## config.mk

```make
export PLATFORM = ihp-sg13g2
export DESIGN_NAME = pclk_en_gen
export DESIGN_NICKNAME = d
export VERILOG_FILES = /design/src/rtl/pclk_en_gen.sv
export SDC_FILE = /design/constraint.sdc
export NUM_CORES = 1
export LEC_CHECK = 0
export BUFFER_PORTS_ARGS = -buffer_cell sg13g2_buf_2
export CAP_MARGIN = 30
export CORE_AREA = 18 18 95 98
export DETAILED_ROUTE_END_ITERATION = 8
export DIE_AREA = 0 0 113 116
export PLACE_DENSITY = 0.51
export SKIP_CTS_REPAIR_TIMING = 1
export SLEW_MARGIN = 5
export SYNTH_ARGS = -nofsm -noshare
export SYNTH_HDL_FRONTEND = slang
export SYNTH_SLANG_ARGS = --single-unit
```

## constraint.sdc

```tcl
create_clock -name clk_in -period 2.7 [get_ports clk_in]
set_clock_uncertainty 0.05 [all_clocks]
set_input_delay 0.81 -clock clk_in [delete_from_list [all_inputs] [get_ports clk_in]]
set_output_delay 0.81 -clock clk_in [all_outputs]
set_load 0.02 [all_outputs]
```

## src/rtl/pclk_en_gen.sv

```systemverilog
// APB clock-enable generator: modulo-N phase counter with a glitch-free req/ack ratio change.
// Define PCLK_EN_GEN_CLKOUT_EN to add the registered divided clock output clk_out.
module pclk_en_gen #(
    parameter int CNT_W       = 4,
    parameter int DEFAULT_DIV = 5
) (
    input  logic             clk_in,
    input  logic             rst_n,
    input  logic             en,
    input  logic             div_req,
    input  logic [CNT_W-1:0] div_val,
    output logic             div_ack,
    output logic [CNT_W-1:0] div_cur,
    output logic [CNT_W-1:0] cnt,
    output logic             pclk_en
`ifdef PCLK_EN_GEN_CLKOUT_EN
    ,
    output logic             clk_out
`endif
);

    localparam logic [CNT_W-1:0] DIV_RST = CNT_W'(DEFAULT_DIV);
    localparam logic [CNT_W-1:0] ONE     = CNT_W'(1);

    logic [CNT_W-1:0] cnt_reg, cnt_next;
    logic [CNT_W-1:0] div_cur_reg, div_next;
    logic             div_ack_reg, div_ack_next;
    logic             pclk_en_reg, pclk_en_next;
    logic             last_phase;
    logic             accept;

    // A request is only taken on a period boundary (or while idle), and never in
    // the ack cycle itself, so a requester dropping div_req on seeing ack is not
    // counted twice.
    always_comb begin
        last_phase   = (cnt_reg == div_cur_reg - ONE);
        accept       = div_req && !div_ack_reg && (!en || last_phase);
        div_next     = div_cur_reg;
        cnt_next     = cnt_reg;
        div_ack_next = 1'b0;
        if (accept) begin
            div_next     = (div_val == '0) ? ONE : div_val;
            cnt_next     = '0;
            div_ack_next = 1'b1;
        end else if (en) begin
            cnt_next = last_phase ? '0 : cnt_reg + ONE;
        end else begin
            cnt_next = '0;
        end
        // Strobe is registered alongside cnt so it coincides with cnt == N-1.
        pclk_en_next = en && (cnt_next == div_next - ONE);
    end

    always_ff @(posedge clk_in or negedge rst_n) begin
        if (!rst_n) begin
            cnt_reg     <= '0;
            div_cur_reg <= DIV_RST;
            div_ack_reg <= 1'b0;
            pclk_en_reg <= 1'b0;
        end else begin
            cnt_reg     <= cnt_next;
            div_cur_reg <= div_next;
            div_ack_reg <= div_ack_next;
            pclk_en_reg <= pclk_en_next;
        end
    end

    assign cnt     = cnt_reg;
    assign div_cur = div_cur_reg;
    assign div_ack = div_ack_reg;
    assign pclk_en = pclk_en_reg;

`ifdef PCLK_EN_GEN_CLKOUT_EN
    logic [CNT_W:0] high_len;
    logic           clk_out_reg, clk_out_next;

    // One extra bit so (N+1)/2 cannot overflow at the largest N.
    always_comb begin
        high_len     = ({1'b0, div_next} + (CNT_W+1)'(1)) >> 1;
        clk_out_next = en && ({1'b0, cnt_next} < high_len);
    end

    always_ff @(posedge clk_in or negedge rst_n) begin
        if (!rst_n) begin
            clk_out_reg <= 1'b0;
        end else begin
            clk_out_reg <= clk_out_next;
        end
    end

    assign clk_out = clk_out_reg;
`endif

endmodule

```

Yosys cells after proc, flatten, opt, wreduce, memory -nomap -nowiden
Cells that the tools add are included.

word-level totals
  register bits = 10
  input port bits = 8
  output and inout bits = 10
  word-level logic and storage cells = 22

operators by class
  add/subtract/negate cells = 3
  eq/ne operators = 2
  muxes and demuxes = 6
  reduce and logical (&&, ||, !) cells = 7

operators by type and width
  kind                                                                number
  4-bit two-way mux                                                   5
  4-bit equality test                                                 2
  4-bit by 1-bit subtractor with 4-bit output, second input constant  2
  4-bit by 1-bit adder with 4-bit output, second input constant       1
  4-bit logical NOT                                                   1
  1-bit logical AND                                                   3
  1-bit logical NOT                                                   2
  1-bit logical OR                                                    1
  1-bit two-way mux                                                   1

Depth between registers and ports, before layout
Gate-level depths: netlist of run 1.

  depth in word-level cells = 8
  depth in mapped cells = 10
  gate-level depth less buffers = 8

Worst setup path after synthesis of run 1
No wires, ideal clock.

  path kind = input -> register
  start point = input div_req
  end point = register pclk_en_reg, in the netlist pclk_en
  setup time = 0.138 ns
  arrival time = 1.546 ns
  required time = 2.512 ns
  path slack = 0.966 ns
  stages on the path = 7
  buffers on the path = 0
  cells stage by stage = nor2b_1 > nand3_1 > or2_2 > nand3_1 > xor2_1 > nor2_1 > a221oi_1

between the ends
  word-level cells in the longest chain between the ends = 6
  elaborated cells between the ends (all ways) = 7
  classes of those cells = add/sub: 1; eq/ne: 1; mux: 2; reduce/logical: 3

ends and longest elaborated chain
  element                                      RTL line  RTL
  start, declared                              10        input logic div_req,
  1-bit logical AND (2 in series)              37        accept = div_req && !div_ack_reg && (!en || last_phase);
  4-bit two-way mux                            41        if (accept) begin
  net div_next[3]                              26        logic [CNT_W-1:0] div_cur_reg, div_next;
  4-bit by 1-bit subtractor with 4-bit output  51        pclk_en_next = en && (cnt_next == div_next - ONE);
  4-bit equality test                          51
  1-bit logical AND                            51
  net pclk_en_next                             28        logic pclk_en_reg, pclk_en_next;
  end signal, assigned                         64        pclk_en_reg <= pclk_en_next;
  end, declared                                28

The timed path passes the listed nets, and every way through them passes these cells.

Worst setup path in the final report of run 1
  start point = register div_cur_reg[1], in the netlist div_cur[1]
  end point = register pclk_en_reg, in the netlist pclk_en

between the ends
  word-level cells in the longest chain between the ends = 8
  elaborated cells between the ends (all ways) = 11
  classes of those cells = add/sub: 2; eq/ne: 2; mux: 4; reduce/logical: 3

ends and longest elaborated chain
  element                                      RTL line  RTL
  start, declared                              26
  start signal, assigned                       62        div_cur_reg <= div_next;
  4-bit by 1-bit subtractor with 4-bit output  36        last_phase = (cnt_reg == div_cur_reg - ONE);
  4-bit equality test                          36
  1-bit logical OR                             37
  1-bit logical AND                            37
  4-bit two-way mux                            41
  4-bit by 1-bit subtractor with 4-bit output  51
  4-bit equality test *                        51
  1-bit logical AND *                          51
  net pclk_en_next                             28

Mark *: on every way through the listed nets, which the timed path passes. The rest lies on a longest branch.

==> results of run 1 <==
## cells in the final DEF (no fill, tap or decap), drive strengths merged
cell and instances:
a21o 1, a21oi 2, a221oi 6, a22oi 1, and2 2, and3 1, buf 24, dfrbpq 10
inv 8, mux2 2, nand2 11, nand2b 3, nand3 6, nand4 2, nor2 16, nor2b 3
nor3 4, nor4 4, o21ai 3, or2 2, or3 1, or4 2, xnor2 4, xor2 4
## final cells by class
cell class | instances | area, um^2 | share of cell area (%)
multi-input cells | 80 | 834.6 | 52.33
inverters | 8 | 43.55 | 2.730
repair buffers | 21 | 183.3 | 11.49
clock buffers | 3 | 43.55 | 2.730
flip-flops and latches | 10 | 489.9 | 30.72
## metrics by stage
stage | instance area, um^2 | std cells | total power, uW | hold WS (ps)
after global routing | 1595 | 122 | 587.5 | 373.5
after detailed placement | 1551 | 119 | 480.9 | 322.8
after global placement | 1551 | 119 | 479.4 | 323.1
final | 1595 | 122 | 550.5 | 328.0
after floorplan | 1435 | 102 | 427.4 | 326.4
after CTS | 1595 | 122 | 553.1 | 338.2
## worst paths after layout
path | endpoint | slack, ps | cells past startpoint
hold / removal | div_cur[1] | 330 | 2
min in group asynchronous | cnt[0] | 820 | 1
setup / recovery | pclk_en | 840 | 8
max in group asynchronous | pclk_en | 1580 | 2
hold reg to reg | div_cur[1] | 330 | 2
setup reg to reg | pclk_en | 840 | 8
## report_power, final
part	internal (uW)	switching (uW)
registers	236	21.8
clock network	40.7	30.5
logic	91.1	130
## critical path, delay by kind of cell (launching register included)
kind             cells  cell delay, ps
AO/OA/AOI/OAI        4             820
AND/OR/NAND/NOR      4             600
flip-flops           1             250
## logic make-up after synthesis
family / count (synthesis) / share of synthesized area, %
AND/OR/NAND/NOR: 57 / 36.16
multiplexers: 2 / 2.655
AO/OA/AOI/OAI: 13 / 11.25
buffers and inverters: 12 / 7.712
XOR/XNOR: 8 / 8.091
flip-flops: 10 / 34.13
## metal layers
layer   GRT usage, %  share of wire [%]  routed length [um]
Metal2         8.413                 56                1630
Metal3         4.618                 42                1218
Metal4             0                1.7                  49
Metal5             0                  0                   0
==> flow_metrics.tcl, run 1 <==
set metrics [dict create \
    grt_max_degree 9 \
    peakVddDrop_mv 0.9142 \
    period_needed_ps 1860 \
    n_antenna_cell 0 \
    cp_cell_sequence "nand2b_2 > nor3_1 > a221oi_1 > o21ai_1 > or3_1 > nand4_1 > a221oi_1 > a221oi_1" \
    num-nets-final 132 \
    p_per_area_nw_per_um2 345.2 \
    die_w_um 113 \
    cts_buffer_depth 2 \
    tap_cells 0 \
    start_kind "flip-flop" \
    cp_slowest_stage_delay_ps 430 \
    clock_sinks 10 \
    first_iter_violations 75 \
    slew-limit-headroom_pct 80.49 \
    seq_area_frac_synth_pct 34.13 \
    synth.net_count 110 \
    synth_cell_types 31 \
    synth-seq-cells 10 \
    rsz0062_at_grt "no" \
    leakage_uw 0.2646 \
    yosys_warnings 1 \
    synthesis.instances 102 \
    status "complete, no violations" \
    crit_type "reg2reg" \
    utilization_pct 27.64 \
    grt_pass1_wl_mm 4.694 \
    max_freq_mhz 537.5 \
    post_synth.cell_area_avg_um2 14.07 \
    min_from "div_cur[1]" \
    avgRoutedWirePerCell_um 23.75 \
    ys_top_cells_by_area "dfrbpq_1 (34%), nor2_1 (7.1%), a221oi_1 (6.1%)" \
    synth_top_cell_area_share_pct 34.13 \
    setup_slack_ps 839.6 \
    cts_root_buffer "buf_4" \
    setup_tns_ps 0 \
    drc 0 \
    grt_pass1_vias 741 \
    cts_tree "built" \
    io_buffers 17 \
    synth_top_area_cell "dfrbpq_1" \
    row_count 20 \
    grt-ovfl-total 0 \
    fin_crit_sh_pct 68.91 \
    synth_most_common_cell "nor2_1" \
    critPathCaptureType "flip-flop" \
    drv_fanout 0 \
    drt_first_pass_iters 4 \
    start_util_pct 24.87 \
    ant_nets 0 \
    ios 18 \
    timing.rr.start "div_cur[1]" \
    synth_area_um2 1435 \
    cp_max_fo 8 \
    wirelength_mm 2.897 \
    final-setup-viol-count 0 \
    gr-usage-all-layers_pct 3.163 \
    syn_to_final_growth_pct 11.13 \
    gp_congestion 0.4355 \
    slowest_stage "o21ai_1" \
    drive_above_1_share_pct 23.77 \
    crit_top_cell "a221oi_1" \
    fillers 408 \
    min_path_type "reg2reg" \
    maxSlewViolCount 0 \
    arrival_ps 1850 \
    antenna_found_initial 0 \
    clkTransAtPathRegs_ps 40 \
    via_per_inst 6.254 \
    pre_cts_ws_ps 720.0 \
    worst_pin_slew_ps 489.1 \
    cts_buffers 3 \
    synthFlopType "dfrbpq_1" \
    dieArea_um2 13110 \
    clkLatencyLatePin_ps 170 \
    dpl.hpwl_mm 2.389 \
    cts.htree.levels 1 \
    startpoint "div_cur[1]" \
    coreArea_um2 5770 \
    max_cap_viol_count 0 \
    cp.required_ps 2690 \
    hold_violations 0 \
    fp.dieH_um 116 \
    vias 763 \
    synthTopCellsByCount "nor2_1 (14), nand2_1 (11), dfrbpq_1 (10)" \
]
No activity file was read; power rests on OpenSTA's default activity.
==> run 2, diff against run 1 <==
- clock period: 2.7 -> 1.9 ns (I/O delays scaled with it)
==> run 2 against run 1 <==
Against the previous run: final area up 1.4%; critical path depth up 1; largest cell class unchanged; maximum frequency up 12%; clock-buffer cell count unchanged; worst setup slack worse by 610 ps; non-clock buffer count up 3; critical endpoint unchanged; clock power up 44%; cell count up 2.5%; via count up 1.2%; routed wire length up 2.7%.
==> flow_metrics.tcl, run 2 (synthesis results as in run 1) <==
set metrics [dict create \
    status "complete, no violations" \
    start_util_pct 24.87 \
    drv_fanout 0 \
    dpl-instance-area_um2 1573 \
    slowest_stage "dfrbpq_1" \
    utilization_pct 28.02 \
    slew-limit-headroom_pct 90.70 \
    cts.htree.levels 1 \
    cp_cell_sequence "nor2b_2 > xnor2_1 > a221oi_1 > buf_1 > or2_2 > nand3_1 > xor2_1 > nor2_1 > a221oi_1" \
    start_kind "flip-flop" \
    n_antenna_cell 0 \
    dpl.hpwl_mm 2.426 \
    vias 772 \
    dr_wl_metal4_um 59 \
    cts_tree "built" \
    cp.required_ps 1880 \
    maxSlewViolCount 0 \
    p_per_area_nw_per_um2 485.8 \
    highest_layer "Metal4" \
    grt-ovfl-total 0 \
    design_area_um2 1617 \
    crit_type "reg2reg" \
    drt-metal2-wl_mm 1.616 \
    fp.dieH_um 116 \
    cts_buffers 3 \
    drc 0 \
    clkTransAtPathRegs_ps 40 \
    grt_max_degree 9 \
    power_uw 785.4 \
    fillers 408 \
    hold_violations 0 \
    cts_root_buffer "buf_4" \
    rsz0062_at_grt "no" \
    max_cap_viol_count 0 \
    leakage_uw 0.2638 \
    min_path_type "reg2reg" \
    post-place-cells 122 \
    drive_above_1_share_pct 23.20 \
    clkLatencyLatePin_ps 170 \
    gr-usage-all-layers_pct 3.343 \
    instances_no_fill 125 \
    period_needed_ps 1668 \
    grt_pass1_vias 796 \
    cp_max_fo 8 \
    arrival_ps 1650 \
    gp_congestion 0.4518 \
    ant_nets 0 \
    via_per_inst 6.176 \
    row_count 20 \
    crit_top_cell "a221oi_1" \
    setup_tns_ps 0 \
    antenna_found_initial 0 \
    worst_pin_slew_ps 233.3 \
    cts_buffer_depth 2 \
    tap_cells 0 \
    die_w_um 113 \
    metal3_length_mm 1.298 \
    fin_crit_sh_pct 87.78 \
    final-setup-viol-count 0 \
    drt_first_pass_iters 4 \
    cp_num_buf_inv 1 \
    cp_slowest_stage_delay_ps 250 \
    critPathCaptureType "flip-flop" \
    dieArea_um2 13110 \
    critPathTopFamily "simple AND/OR/NAND/NOR gates" \
    grt_pass1_wl_mm 4.939 \
    first_iter_violations 45 \
    num-nets-final 135 \
    max_freq_mhz 599.6 \
    ios 18 \
    final_cell_mix "buf_2 (17), nor2_1 (14), nand2_1 (11)" \
    clock_sinks 10 \
    io_buffers 17 \
    peakVddDrop_mv 1.154 \
    syn_to_final_growth_pct 12.64 \
    wirelength_mm 2.974 \
    layout_commonest_cell "buf_2" \
    coreArea_um2 5770 \
    avgRoutedWirePerCell_um 23.79 \
]
-- run 2: layout make-up --
type                            instances  area, um^2  area share [%]
Clock buffer                            3       43.55           2.694
Inverter                                8       43.55           2.694
Multi-Input combinational cell         80       834.6           51.63
Sequential cell                        10       489.9           30.30
Timing Repair Buffer                   24       205.0           12.68
-- run 2: worst paths after layout --
path | depth (start not counted) | to | slack (ps) | from
setup reg to reg | 9 | pclk_en | 230 | div_cur[0]
hold / removal | 1 | cnt[0] | 320 | cnt[0]
setup / recovery | 9 | pclk_en | 230 | div_cur[0]
min in group asynchronous | 1 | cnt[1] | 570 | rst_n
hold reg to reg | 1 | cnt[0] | 320 | cnt[0]
max in group asynchronous | 2 | div_cur[2] | 1010 | rst_n
-- run 2: power by group --
part / switching (uW) / internal (uW)
logic: 184 / 131
registers: 31.5 / 335
clock network: 45.0 / 57.9
-- run 2: routing by layer --
layer,vias up,GRT usage (%)
Metal4,0,0
Metal5,-,0
Metal2,346,8.765
Metal3,15,4.982
Metal1,411,-
-- run 2: metrics by stage --
stage | setup slack [ps] | hold WS (ps)
CTS | 232.7 | 318.3
global placement | 164.6 | 305.4
finish | 232.2 | 315.1
floorplan | 405.7 | 326.4
global route | 45.61 | 355.8
detailed placement | 189.8 | 306.1
